<file path="src/rtl/booth_pkg.sv">
// Shared types and constants for the Booth radix-2 multiplier.
package booth_pkg;

  // Controller states; the encoding is exported on the debug state output.
  typedef enum logic [3:0] {
    IDLE  = 4'd0,
    CLR   = 4'd1,
    LDM   = 4'd2,
    LDQ   = 4'd3,
    EVAL  = 4'd4,
    ADD   = 4'd5,
    SUB   = 4'd6,
    SHIFT = 4'd7,
    DONE  = 4'd8
  } booth_state_e;

  // Polarity of the addsub strobe into the adder/subtractor.
  localparam logic ADDSUB_ADD = 1'b1;
  localparam logic ADDSUB_SUB = 1'b0;

endpackage

</file>
<file path="src/rtl/booth_if.sv">
// Operand/result bundle between a requester and the multiplier.
// Handshake: the requester raises start (level) and keeps it high; the
// multiplier samples M from bus while in LDM and Q from bus while in LDQ,
// then holds done=1 with product valid until start is dropped. A new
// operation starts only after start has been low for at least one cycle.
interface booth_if #(
  parameter int N = 16
);
  import booth_pkg::*;

  logic             start;
  logic [N-1:0]     bus;
  logic             done;
  logic [2*N-1:0]   product;
  booth_state_e     state;    // debug view of the controller state

  modport master (
    output start,
    output bus,
    input  done,
    input  product,
    input  state
  );

  modport slave (
    input  start,
    input  bus,
    output done,
    output product,
    output state
  );
endinterface

</file>
<file path="src/rtl/booth_ctrl.sv">
// Booth controller FSM: sequences clear, operand loads and the
// evaluate / add-or-subtract / shift loop, then holds in DONE.
module booth_ctrl (
  input  logic                    clk,
  input  logic                    rst_n,
  input  logic                    start,
  input  logic                    q0,
  input  logic                    q1,
  input  logic                    eqz,
  output logic                    lda,
  output logic                    clra,
  output logic                    shfta,
  output logic                    ldq,
  output logic                    clrq,
  output logic                    shftq,
  output logic                    ldm,
  output logic                    clrf,
  output logic                    addsub,
  output logic                    dec,
  output logic                    ldc,
  output logic                    done,
  output booth_pkg::booth_state_e state
);
  import booth_pkg::*;

  booth_state_e state_r;
  booth_state_e state_nx;

  // State register.
  always_ff @(posedge clk or negedge rst_n) begin
    if (!rst_n) state_r <= IDLE;
    else        state_r <= state_nx;
  end

  // Next-state logic; start is only looked at in IDLE and DONE.
  always_comb begin
    state_nx = state_r;
    unique case (state_r)
      IDLE:  if (start) state_nx = CLR;
      CLR:   state_nx = LDM;
      LDM:   state_nx = LDQ;
      LDQ:   state_nx = EVAL;
      EVAL: begin
        unique case ({q0, q1})
          2'b01:   state_nx = ADD;
          2'b10:   state_nx = SUB;
          default: state_nx = SHIFT;
        endcase
      end
      ADD:   state_nx = SHIFT;
      SUB:   state_nx = SHIFT;
      SHIFT: state_nx = eqz ? DONE : EVAL;
      DONE:  if (!start) state_nx = IDLE;
      default: state_nx = IDLE;
    endcase
  end

  // Moore strobes decoded from the current state.
  always_comb begin
    lda    = 1'b0;
    clra   = 1'b0;
    shfta  = 1'b0;
    ldq    = 1'b0;
    clrq   = 1'b0;
    shftq  = 1'b0;
    ldm    = 1'b0;
    clrf   = 1'b0;
    addsub = ADDSUB_SUB;
    dec    = 1'b0;
    ldc    = 1'b0;
    done   = 1'b0;
    unique case (state_r)
      CLR: begin
        clra = 1'b1;
        clrf = 1'b1;
      end
      LDM:   ldm = 1'b1;
      LDQ: begin
        ldq = 1'b1;
        ldc = 1'b1;
      end
      ADD: begin
        lda    = 1'b1;
        addsub = ADDSUB_ADD;
      end
      SUB: begin
        lda    = 1'b1;
        addsub = ADDSUB_SUB;
      end
      SHIFT: begin
        shfta = 1'b1;
        shftq = 1'b1;
        dec   = 1'b1;
      end
      DONE:  done = 1'b1;
      default: ;
    endcase
  end

  // Debug view of the current state.
  always_comb begin
    state = state_r;
  end

endmodule

</file>
<file path="src/rtl/booth_datapath.sv">
// Booth datapath: accumulator A, multiplier Q, Q-1 flop, multiplicand M,
// bit counter and the shared adder/subtractor. Driven purely by strobes.
module booth_datapath #(
  parameter int N = 16,
  parameter int W = 4
) (
  input  logic           clk,
  input  logic           rst_n,
  input  logic [N-1:0]   bus,
  input  logic           lda,
  input  logic           clra,
  input  logic           shfta,
  input  logic           ldq,
  input  logic           clrq,
  input  logic           shftq,
  input  logic           ldm,
  input  logic           clrf,
  input  logic           addsub,
  input  logic           dec,
  input  logic           ldc,
  output logic           q0,
  output logic           q1,
  output logic           eqz,
  output logic [2*N-1:0] product
);
  import booth_pkg::*;

  localparam logic [W-1:0] CNT_INIT = W'(N - 1);

  logic [N-1:0] a_r;
  logic [N-1:0] q_r;
  logic [N-1:0] m_r;
  logic         q1_r;
  logic [W-1:0] cnt_r;
  logic [N-1:0] alu;

  // Adder/subtractor result; carry out is dropped (modulo 2^N).
  always_comb begin
    alu = (addsub == ADDSUB_ADD) ? (a_r + m_r) : (a_r - m_r);
  end

  // Accumulator: load from the adder beats clear; shift is arithmetic.
  always_ff @(posedge clk or negedge rst_n) begin
    if (!rst_n)     a_r <= '0;
    else if (lda)   a_r <= alu;
    else if (clra)  a_r <= '0;
    else if (shfta) a_r <= {a_r[N-1], a_r[N-1:1]};
  end

  // Multiplier register: receives A[0] on the right shift.
  always_ff @(posedge clk or negedge rst_n) begin
    if (!rst_n)     q_r <= '0;
    else if (ldq)   q_r <= bus;
    else if (clrq)  q_r <= '0;
    else if (shftq) q_r <= {a_r[0], q_r[N-1:1]};
  end

  // Q-1 flop: captures the bit shifted out of Q.
  always_ff @(posedge clk or negedge rst_n) begin
    if (!rst_n)     q1_r <= 1'b0;
    else if (clrf)  q1_r <= 1'b0;
    else if (shftq) q1_r <= q_r[0];
  end

  // Multiplicand register.
  always_ff @(posedge clk or negedge rst_n) begin
    if (!rst_n)   m_r <= '0;
    else if (ldm) m_r <= bus;
  end

  // Bit counter: loaded with N-1, decremented on each non-final shift.
  always_ff @(posedge clk or negedge rst_n) begin
    if (!rst_n)            cnt_r <= '0;
    else if (ldc)          cnt_r <= CNT_INIT;
    else if (dec && !eqz)  cnt_r <= cnt_r - 1'b1;
  end

  // Status back to the controller and the product view.
  always_comb begin
    q0      = q_r[0];
    q1      = q1_r;
    eqz     = (cnt_r == '0);
    product = {a_r, q_r};
  end

endmodule

</file>
<file path="src/rtl/booth_multiplier.sv">
// Sequential signed Booth radix-2 multiplier: controller plus datapath.
module booth_multiplier #(
  parameter int N = 16,
  parameter int W = 4
) (
  input  logic clk,
  input  logic rst_n,
  booth_if.slave bif
);
  import booth_pkg::*;

  logic lda, clra, shfta, ldq, clrq, shftq, ldm, clrf, addsub, dec, ldc;
  logic q0, q1, eqz;

  booth_ctrl u_ctrl (
    .clk    (clk),
    .rst_n  (rst_n),
    .start  (bif.start),
    .q0     (q0),
    .q1     (q1),
    .eqz    (eqz),
    .lda    (lda),
    .clra   (clra),
    .shfta  (shfta),
    .ldq    (ldq),
    .clrq   (clrq),
    .shftq  (shftq),
    .ldm    (ldm),
    .clrf   (clrf),
    .addsub (addsub),
    .dec    (dec),
    .ldc    (ldc),
    .done   (bif.done),
    .state  (bif.state)
  );

  booth_datapath #(
    .N (N),
    .W (W)
  ) u_dp (
    .clk     (clk),
    .rst_n   (rst_n),
    .bus     (bif.bus),
    .lda     (lda),
    .clra    (clra),
    .shfta   (shfta),
    .ldq     (ldq),
    .clrq    (clrq),
    .shftq   (shftq),
    .ldm     (ldm),
    .clrf    (clrf),
    .addsub  (addsub),
    .dec     (dec),
    .ldc     (ldc),
    .q0      (q0),
    .q1      (q1),
    .eqz     (eqz),
    .product (bif.product)
  );

endmodule

</file>
<file path="src/flat_wrapper.sv">
// flat-port wrapper written by rule: the top's interface ports become plain ports
module booth_multiplier_flat import booth_pkg::*;
#(
  parameter int N = 16,
  parameter int W = 4
)
  (clk, rst_n, bif_start, bif_bus, bif_done, bif_product, bif_state);
  booth_if #(.N(N)) bif_i ();
  input  logic clk;
  input  logic rst_n;
  input wire logic [$bits(bif_i.start)-1:0] bif_start;
  input wire logic [$bits(bif_i.bus)-1:0] bif_bus;
  output wire logic [$bits(bif_i.done)-1:0] bif_done;
  output wire logic [$bits(bif_i.product)-1:0] bif_product;
  output wire logic [$bits(bif_i.state)-1:0] bif_state;
  assign bif_i.start = bif_start;
  assign bif_i.bus = bif_bus;
  assign bif_done = bif_i.done;
  assign bif_product = bif_i.product;
  assign bif_state = bif_i.state;
  booth_multiplier #(.N(N), .W(W)) u_core (.clk(clk), .rst_n(rst_n), .bif(bif_i));
endmodule
</file>
<file path="config.mk">
export PLATFORM = asap7
export DESIGN_NAME = booth_multiplier_flat
export DESIGN_NICKNAME = d
export VERILOG_FILES = /design/src/rtl/booth_pkg.sv /design/src/rtl/booth_if.sv /design/src/rtl/booth_ctrl.sv /design/src/rtl/booth_datapath.sv /design/src/rtl/booth_multiplier.sv /design/src/flat_wrapper.sv
export SDC_FILE = /design/constraint.sdc
export NUM_CORES = 1
export LEC_CHECK = 0
export BUFFER_PORTS_ARGS = -buffer_cell BUFx2_ASAP7_75t_R
export CORE_MARGIN = 2
export CORE_UTILIZATION = 50
export CORNER = TC
export CTS_CLUSTER_DIAMETER = 10
export DETAILED_ROUTE_END_ITERATION = 10
export PLACE_DENSITY_LB_ADDON = 0.1
export SLEW_MARGIN = 40
export SYNTH_ARGS = -nofsm -noshare
export SYNTH_HDL_FRONTEND = slang
export SYNTH_SLANG_ARGS = --single-unit
</file>
<file path="constraint.sdc">
# times in ps, capacitances in fF
create_clock -name clk -period 1160 [get_ports clk]
set_input_delay 174 -clock clk [delete_from_list [all_inputs] [get_ports clk]]
set_output_delay 174 -clock clk [all_outputs]
set_load 5 [all_outputs]
</file>
# ---- Yosys cells after proc, flatten, opt, wreduce, memory -nomap -nowiden
# Index checks and enable logic that the tools add are counted.
dict set report classes {
  add_sub_neg 3
  multipliers 0
  n_div 0
  magnitude_cmp 0
  eq_ne 12
  n_shift 0
  n_mux 22
  n_bitwise 0
  n_reduce_logical 11
}
# op count
set ops {}
lappend ops {{$mux W16} 5}
lappend ops {{$pmux W4 S8} 1}
lappend ops {{$mux W4} 5}
lappend ops {{$add A16 B16 Y16} 1}
lappend ops {{$eq A4 B3 Y1 const B} 4}
lappend ops {{$sub A16 B16 Y16} 1}
lappend ops {{$mux W15} 1}
lappend ops {{$mux W1} 9}
lappend ops {{$eq A4 B2 Y1 const B} 2}
lappend ops {{$logic_not A4 Y1} 2}
lappend ops {{$reduce_bool A2 Y1} 4}
lappend ops {{$eq A4 B1 Y1 const B} 1}
lappend ops {{$eq A4 B4 Y1 const B} 1}
lappend ops {{$ne A2 B2 Y1 const B} 2}
lappend ops {{$pmux W2 S2} 1}
lappend ops {{$sub A4 B1 Y4 const B} 1}
lappend ops {{$reduce_bool A3 Y1} 1}
lappend ops {{$eq A2 B1 Y1 const B} 1}
lappend ops {{$eq A2 B2 Y1 const B} 1}
lappend ops {{$reduce_and A2 Y1} 1}
lappend ops {{$reduce_or A2 Y1} 1}
lappend ops {{$logic_and A1 B1 Y1} 1}
lappend ops {{$logic_not A1 Y1} 1}
dict set report totals {
  regBits 57
  latchBits 0
  ram_bits 0
  mem_bits_ro 0
  inputBits 19
  word_cells 55
  n_memories 0
}

# ---- Depth between registers and ports, before layout
# Gate-level depths: netlist of run 1.
dict set report depth {
  ltp_word 5
  mapped_depth 14
  depth_no_buf 13
}

# ---- Hierarchy
# Synthesis of run 1 repeated with hierarchy kept, for this count alone.
dict set report unflattened {
  hier_cells 476
  area_unflattened_um2 64.239
}
# mod n_inst cells_each area_per_inst_um2
set by_module_without_submodules {}
lappend by_module_without_submodules {booth_datapath 1 436 59.034}
lappend by_module_without_submodules {booth_ctrl 1 40 5.205}

# ---- Worst setup path before layout of run 1
# OpenSTA, ideal clock, no wires.
dict set report synth_timing {
  path_type {register to register}
  from {reg u_core.u_ctrl.state_r[3], in the netlist u_core.u_ctrl.state[3]}
  to {reg u_core.u_dp.a_r[10]}
  setup_ps 19.6
  arrival_time_ps 438.7
  required_time_ps 1140.4
  path_slack_ps 701.7
  path_stages_with_launch 15
  period_less_slack_ps 458.3
  path_cell_list {DFFASRHQNx1 BUFx12f INVx8 OR4x1 AND2x2 XNOR2x2 FAx1 INVx1 AND5x1 AO211x2 AO211x2 AO21x1 XOR2x2 NAND3x1 OA211x2}
}
dict set report synth_between {
  elab_chain_len 4
  elab_cells_between_ends 13
  classes_between {eq/ne: 4; mux: 7; reduce/logical: 2}
}
# element line
set synth_lines {}
lappend synth_lines {{start: declaration} booth_ctrl.sv:26} ;# booth_state_e state_r;
lappend synth_lines {{start signal: assignment} booth_ctrl.sv:32} ;# else state_r <= state_nx;
lappend synth_lines {{$eq A4 B3 Y1 / $eq A4 B1 Y1 (equally long branches)} booth_ctrl.sv:72} ;# unique case (state_r)
lappend synth_lines {{$reduce_or A2 Y1 (no line) / $mux W1 (equally long branches)} --}
lappend synth_lines {{$mux W1, or another cell as far along} booth_ctrl.sv:72}
lappend synth_lines {{$reduce_bool A3 Y1 (no line) / $mux W16 (equally long branches)} --}
lappend synth_lines {{end signal: assignment} booth_datapath.sv:45} ;# else if (lda) a_r <= alu;
lappend synth_lines {{end signal: assignment} booth_datapath.sv:47} ;# else if (shfta) a_r <= {a_r[N-1], a_r[N-1:1]};
lappend synth_lines {{end: declaration} booth_datapath.sv:30} ;# logic [N-1:0] a_r;
# Several ways; a longest one is shown, not always the timed one. The select of a mux whose other input is x is not followed.
# A chain may end at the register's enable or synchronous reset.

# ---- Final worst setup path of run 1
dict set report layout_timing {
  from {reg u_core.u_ctrl.state_r[2], in the netlist u_core.u_ctrl.state[2]}
  to {reg u_core.u_dp.a_r[9]}
}
# Same word-level chain as after synthesis.

==> reports/qor.txt, run 1 <==
Status - completed
CTS Hold Buffers Added - 0
Tot GR Track Use - 6.96%
Min-delay worst type - reg -> reg
Avg Vias per Cell - 7.20
WP buf/inv - 5
Final WL - 1390 um
Critical Path, Cell by Cell - BUFx3 > INVx4 > AND4x1 > BUFx6f > BUFx4f > BUFx4f > AO21x1 > XNOR2x2 > OA211x2 > AND2x2 > OA211x2 > OR3x1 > OR4x1 > AND4x2
Final setup margin - 575 ps
Highest fanout seen on the critical path - 45
Type of element launching the critical path - register
Crit Path Category - reg -> reg
WP data arrival - 644 ps
Reg2reg start - u_core.u_ctrl.state[2]
CTS max path bufs - 2
Mapped Cells - 514
Aggregate global routing overflow - 0
Post-CTS resize count - 0
Largest net degree at the start of global routing - 58
Post-synthesis adder-cell area fraction - 1.47%
Worst-margin pin slew - 156 ps
Synth async-reset ratio - 100%
Placeable Area - 130 um2
M4 Use GR - 2.76%
Avg Cell Area, Syn - 0.131 um2
Dpl hpwl - 1060 um
Hold worst-path end - u_core.u_dp.cnt_r[2]
Slowest CP cell - AND4x1
Root buffer cell - BUFx4
Kind of cell adding the most delay to the critical path - simple AND/OR/NAND/NOR gates
Area contributors post-synth - DFFASRHQNx1 32%, AO21x1 6.9%, OA211x2 4.7%
P&R area growth vs syn - 13.7%
Rows - 42
Number of buffers created by CTS - 9
ANT nets after route - 0
Slew Limit Fails - 0
Die width - 15.6 um
Largest family of logic cells by synthesized area - compound AO/OA/AOI/OAI gates
Fillcell total - 751
Layout cell share with drive strength beyond 1 - 31.6%
Main synth FF type - DFFASRHQNx1
Synth Register Bits - 57
Top cell type by total area after synthesis - DFFASRHQNx1
Final setup TNS - 0 ps
Reg2reg path depth - 14
Drt initial violations - 144
Starting Density - 51.6%
Synth Warn # - 1
Busiest metal layer after global routing - M2
Max Freq - 1710 MHz
# IOs - 56
Rel. slew slack - 51.2%
Synth Cell Area - 67.3 um2
CTS H-Tree Depth - 3
Complex-gate fraction of the synthesized area - 27.2%
Skew-Pair Late Insertion Delay - 62 ps
Worst EP required - 1219 ps
Global-route wire length before repair - 2250 um
Yosys cell types - 42
Routing usage on M2 - 16.3%
CP peak stage delay - 69 ps
Cells on Worst Hold Path - 1
Final worst clock skew - 3.87 ps
Worst R2R Setup Slack - 575 ps
Unrepaired setup endpoints after global routing - no
N_diodes - 0
Post-CTS setup buffer count - 0
Final Hold Violating Endpoints - 0
Routed WL per cell - 1.98 um
CTS tree - done
PortBufs - 55
# setup viols final - 0
Place WS - 575 ps
Pre-Repair DR Iteration Count - 4
CTS Sinks - 57
FF-to-FF End - u_core.u_dp.a_r[9]
Final nets - 633
Simple-gate area share of the yosys netlist - 24.7%
Worst setup EP type - register
Worst Hold Launch - u_core.u_dp.cnt_r[2]
Residual DRC - 0
Chip height - 15.6 um
# Max-Cap Violations - 0
Most frequent cells in the layout - 57 x BUFx2, 57 x DFFASRHQNx1, 57 x TIEHIx1
CTS clock-pin slew for the worst setup and hold paths - 21 ps
Placer Congestion - 0.542
Vias - 5054
Min Tclk post-route - 585 ps
Final period utilization - 50.4%
Die area - 243 um2
Register area share after synthesis - 32.1%
Post-synth top area share - 32.1%
Post-synthesis xor/xnor area fraction - 6.44%
M3 Resource Use GR - 13.3%
Vias in the first global route - 4505
[synth_stat cells (6+ instances only)]
| library cell | number |
|---|---|
| OA21x2 | 15 |
| MAJx2 | 6 |
| INVx1 | 48 |
| XOR2x2 | 8 |
| DFFASRHQNx1 | 57 |
| XNOR2x2 | 19 |
| AND2x2 | 21 |
| AND4x1 | 11 |
| BUFx3 | 6 |
| AOI21x1 | 26 |
| OR3x1 | 17 |
| AND3x1 | 26 |
| OAI21x1 | 17 |
| AO21x1 | 53 |
| NAND2x1 | 34 |
| OR4x1 | 14 |
| OA211x2 | 27 |
| BUFx2 | 23 |
| NOR2x1 | 30 |
[area by class of cell]
type | instances | area (um2) | share of cell area, %
tie | 57 | 2.49 | 3.26
clock inverter | 3 | 0.262 | 0.343
clock buffer | 13 | 1.47 | 1.93
multi-input combinational | 371 | 40.2 | 52.6
sequential | 57 | 21.6 | 28.3
timing repair buffer | 66 | 5.55 | 7.26
tap | 84 | 2.45 | 3.20
inverter | 51 | 2.42 | 3.16
[kinds of logic after synthesis]
| family | count (synthesis) |
|---|---|
| AO/OA/AOI/OAI | 163 |
| flip-flops | 57 |
| other | 1 |
| AND/OR/NAND/NOR | 174 |
| adder cells (fa/ha/maj) | 7 |
| XOR/XNOR | 27 |
| buffers and inverters | 85 |
[per-stage QoR]
step           hold WS (ps)  cell area [um2]  utilization (%)  instances
3_3_place_gp           56.8             73.5             56.3        678
2_1_floorplan          55.2             69.7                -        570
4_1_cts                58.1             75.9             58.2        700
5_1_grt                59.8             76.5             58.6        702
6_report               58.0             76.5             58.6        702
3_5_place_dp           59.3             74.2             56.9        684
[how the worst max path moves through the flow]
stage | slack [ps] | cells past startpoint | from | end
finish | 575 | 14 | u_core.u_ctrl.state[2] | u_core.u_dp.a_r[9]
global route | 552 | 14 | u_core.u_ctrl.state[2] | u_core.u_dp.a_r[9]
CTS | 574 | 14 | u_core.u_ctrl.state[2] | u_core.u_dp.a_r[9]
detailed placement | 575 | 14 | u_core.u_ctrl.state[2] | u_core.u_dp.a_r[9]
global placement | 576 | 11 | u_core.u_ctrl.state[2] | u_core.u_dp.a_r[9]
floorplan | 702 | 14 | u_core.u_ctrl.state[3] | u_core.u_dp.a_r[10]
[routing by layer]
metal	vias to the layer above	wire length (um)
M1	1947	-
M2	2818	559
M3	249	652
M4	40	141
M5	0	34
M6	0	0
M7	-	0
[state kept, by name (all words and copies together) (netlist names)]
signal               cells
u_core.u_dp.a_r         16
u_core.u_dp.m_r         16
u_core.u_dp.q_r         16
u_core.u_ctrl.state      4
u_core.u_dp.cnt_r        4
u_core.u_dp.q1           1
Power of run 1 is not shown: default switching activity piles up to over one toggle a cycle in this logic, so the estimate is an artifact.
==> run 2, diff against run 1 <==
==> constraint.sdc (replaced) <==
# times in ps, capacitances in fF
create_clock -name clk -period 530 [get_ports clk]
set_input_delay 79.5 -clock clk [delete_from_list [all_inputs] [get_ports clk]]
set_output_delay 79.5 -clock clk [all_outputs]
set_load 5 [all_outputs]
==> reports/qor.txt, run 2 (synthesis gave the netlist of run 1 again) <==
Largest net degree at the start of global routing - 35 (-40%)
# setup viols final - 0 (unchanged)
Global-route wire length before repair - 2350 um (+4.1%)
Min Tclk post-route - 481 ps (-104 ps)
N_diodes - 0 (unchanged)
Dpl hpwl - 1110 um (+5.0%)
# Max-Cap Violations - 0 (unchanged)
Max Freq - 2080 MHz (+22%)
CTS Hold Buffers Added - 0 (unchanged)
Slowest CP cell - DFFASRHQNx1
Post-CTS resize count - 0 (unchanged)
CTS H-Tree Depth - 3 (unchanged)
Unrepaired setup endpoints after global routing - no
Finished layout cell area - 76.5 um2 (about the same)
Vias in the first global route - 4648 (+3.2%)
Post-CTS setup buffer count - 0 (unchanged)
Residual DRC - 0 (unchanged)
Vias - 5145 (+1.8%)
Die width - 15.6 um (unchanged)
Worst EP required - 575 ps (-643 ps)
Rel. slew slack - 60.8% (+9.6 points)
CTS tree - done
Place WS - 53.5 ps (-522 ps)
Status - completed
Placeable Area - 130 um2 (unchanged)
Final nets - 636 (+0.47%)
CP peak stage delay - 82 ps (+14 ps)
Post-route M2 wirelength - 557 um (-0.36%)
Top flop regs - u_core.u_dp.a_r (16), u_core.u_dp.m_r (16), u_core.u_dp.q_r (16)
Drt initial violations - 156 (+8.3%)
WP data arrival - 526 ps (-118 ps)
Tot GR Track Use - 7.31% (+0.35 points)
Routed WL per cell - 2.06 um (+4.3%)
Root buffer cell - BUFx4
ANT nets after route - 0 (unchanged)
Slew Limit Fails - 0 (unchanged)
Final setup TNS - 0 ps (unchanged)
PortBufs - 55 (unchanged)
Min-delay worst type - in -> async
Avg Vias per Cell - 7.30 (+1.4%)
Highest fanout seen on the critical path - 8 (-82%)
Crit path top cell by count - AO211x2
CTS max path bufs - 2 (unchanged)
Final worst clock skew - 4.24 ps (+0.368 ps)
M4 WL - 146 um (+3.5%)
Worst setup EP type - register
Crit Path Category - reg -> reg
Worst-margin pin slew - 125 ps (-30.6 ps)
P&R area growth vs syn - 13.7% (about the same)
Critical Path, Cell by Cell - INVx8 > OR4x1 > AND2x2 > XNOR2x2 > FAx1 > INVx1 > AND5x1 > AO211x2 > AO211x2 > AO21x1 > XOR2x2 > NAND3x1 > OA211x2
Most frequent cells in the layout - 57 x DFFASRHQNx1, 57 x TIEHIx1, 56 x BUFx2
Placed Area - 74.5 um2 (+0.47%)
Final setup margin - 49.3 ps (-526 ps)
Final Hold Violating Endpoints - 0 (unchanged)
Number of buffers created by CTS - 9 (unchanged)
Rows - 42 (unchanged)
Placer Congestion - 0.576 (+6.3%)
M3 wire len - 711 um (+9.0%)
Skew-Pair Late Insertion Delay - 63 ps (about the same)
CTS clock-pin slew for the worst setup and hold paths - 23 ps (+2 ps)
Final WL - 1450 um (+4.8%)
Chip height - 15.6 um (unchanged)
Pre-Repair DR Iteration Count - 4 (unchanged)
# IOs - 56 (unchanged)
Die area - 243 um2 (unchanged)
Final hold slack - 34.1 ps (-23.9 ps)
Fillcell total - 742 (-1.2%)
CTS Sinks - 57 (unchanged)
Aggregate global routing overflow - 0 (unchanged)
Type of element launching the critical path - register
Layout cell share with drive strength beyond 1 - 31.9% (+0.33 points)
Final period utilization - 90.7% (+40 points)
Starting Density - 51.6% (unchanged)
[run 2: routing by layer]
metal / vias to the layer above / track usage (%) / part of all wire (%)
M7: - / 0 / 0
M5: 0 / 1.92 / 2.6
M4: 38 / 2.52 / 10
M1: 1953 / - / -
M6: 0 / 0 / 0
M2: 2888 / 16.6 / 38
M3: 266 / 14.6 / 49
[run 2: layout make-up]
type	instances	area, um2	share of cell area, %
Inverter	51	2.42	3.16
Sequential cell	57	21.6	28.2
Multi-Input combinational cell	371	40.2	52.6
Clock inverter	2	0.190	0.248
Clock buffer	14	1.78	2.32
Timing Repair Buffer	69	5.35	6.99
Tie cell	57	2.49	3.26
Tap cell	84	2.45	3.20
[run 2: critical path, delay by kind of cell, from the launching register on]
| family | cells | cell delay [ps] |
|---|---|---|
| AOI/OAI and AO/OA | 4 | 115 |
| adders and majority gates | 1 | 26 |
| and+or+nand+nor | 4 | 140 |
| DFF | 1 | 82 |
| buffers and inverters | 2 | 36 |
| xor gates and xnor gates | 2 | 64 |
[run 2: worst paths after layout]
kind	from	to	slack [ps]	depth (start not counted)
max	u_core.u_ctrl.state[3]	u_core.u_dp.a_r[10]	49	13
min	rst_n	u_core.u_dp.a_r[5]	34	1
max reg2reg	u_core.u_ctrl.state[3]	u_core.u_dp.a_r[10]	49	13
min reg2reg	u_core.u_dp.cnt_r[2]	u_core.u_dp.cnt_r[2]	58	1
max in group asynchronous	rst_n	u_core.u_dp.q_r[0]	383	2
min in group clk	bif_start	u_core.u_ctrl.state[3]	37	2
[run 2: through the flow]
step / utilization [%] / cells
3_5_place_dp: 57.2 / 689
4_1_cts: 58.7 / 705
2_1_floorplan: - / 570
6_report: 58.7 / 705
3_3_place_gp: 57.0 / 687
5_1_grt: 58.7 / 705
Power of run 2 is left out for the same reason.
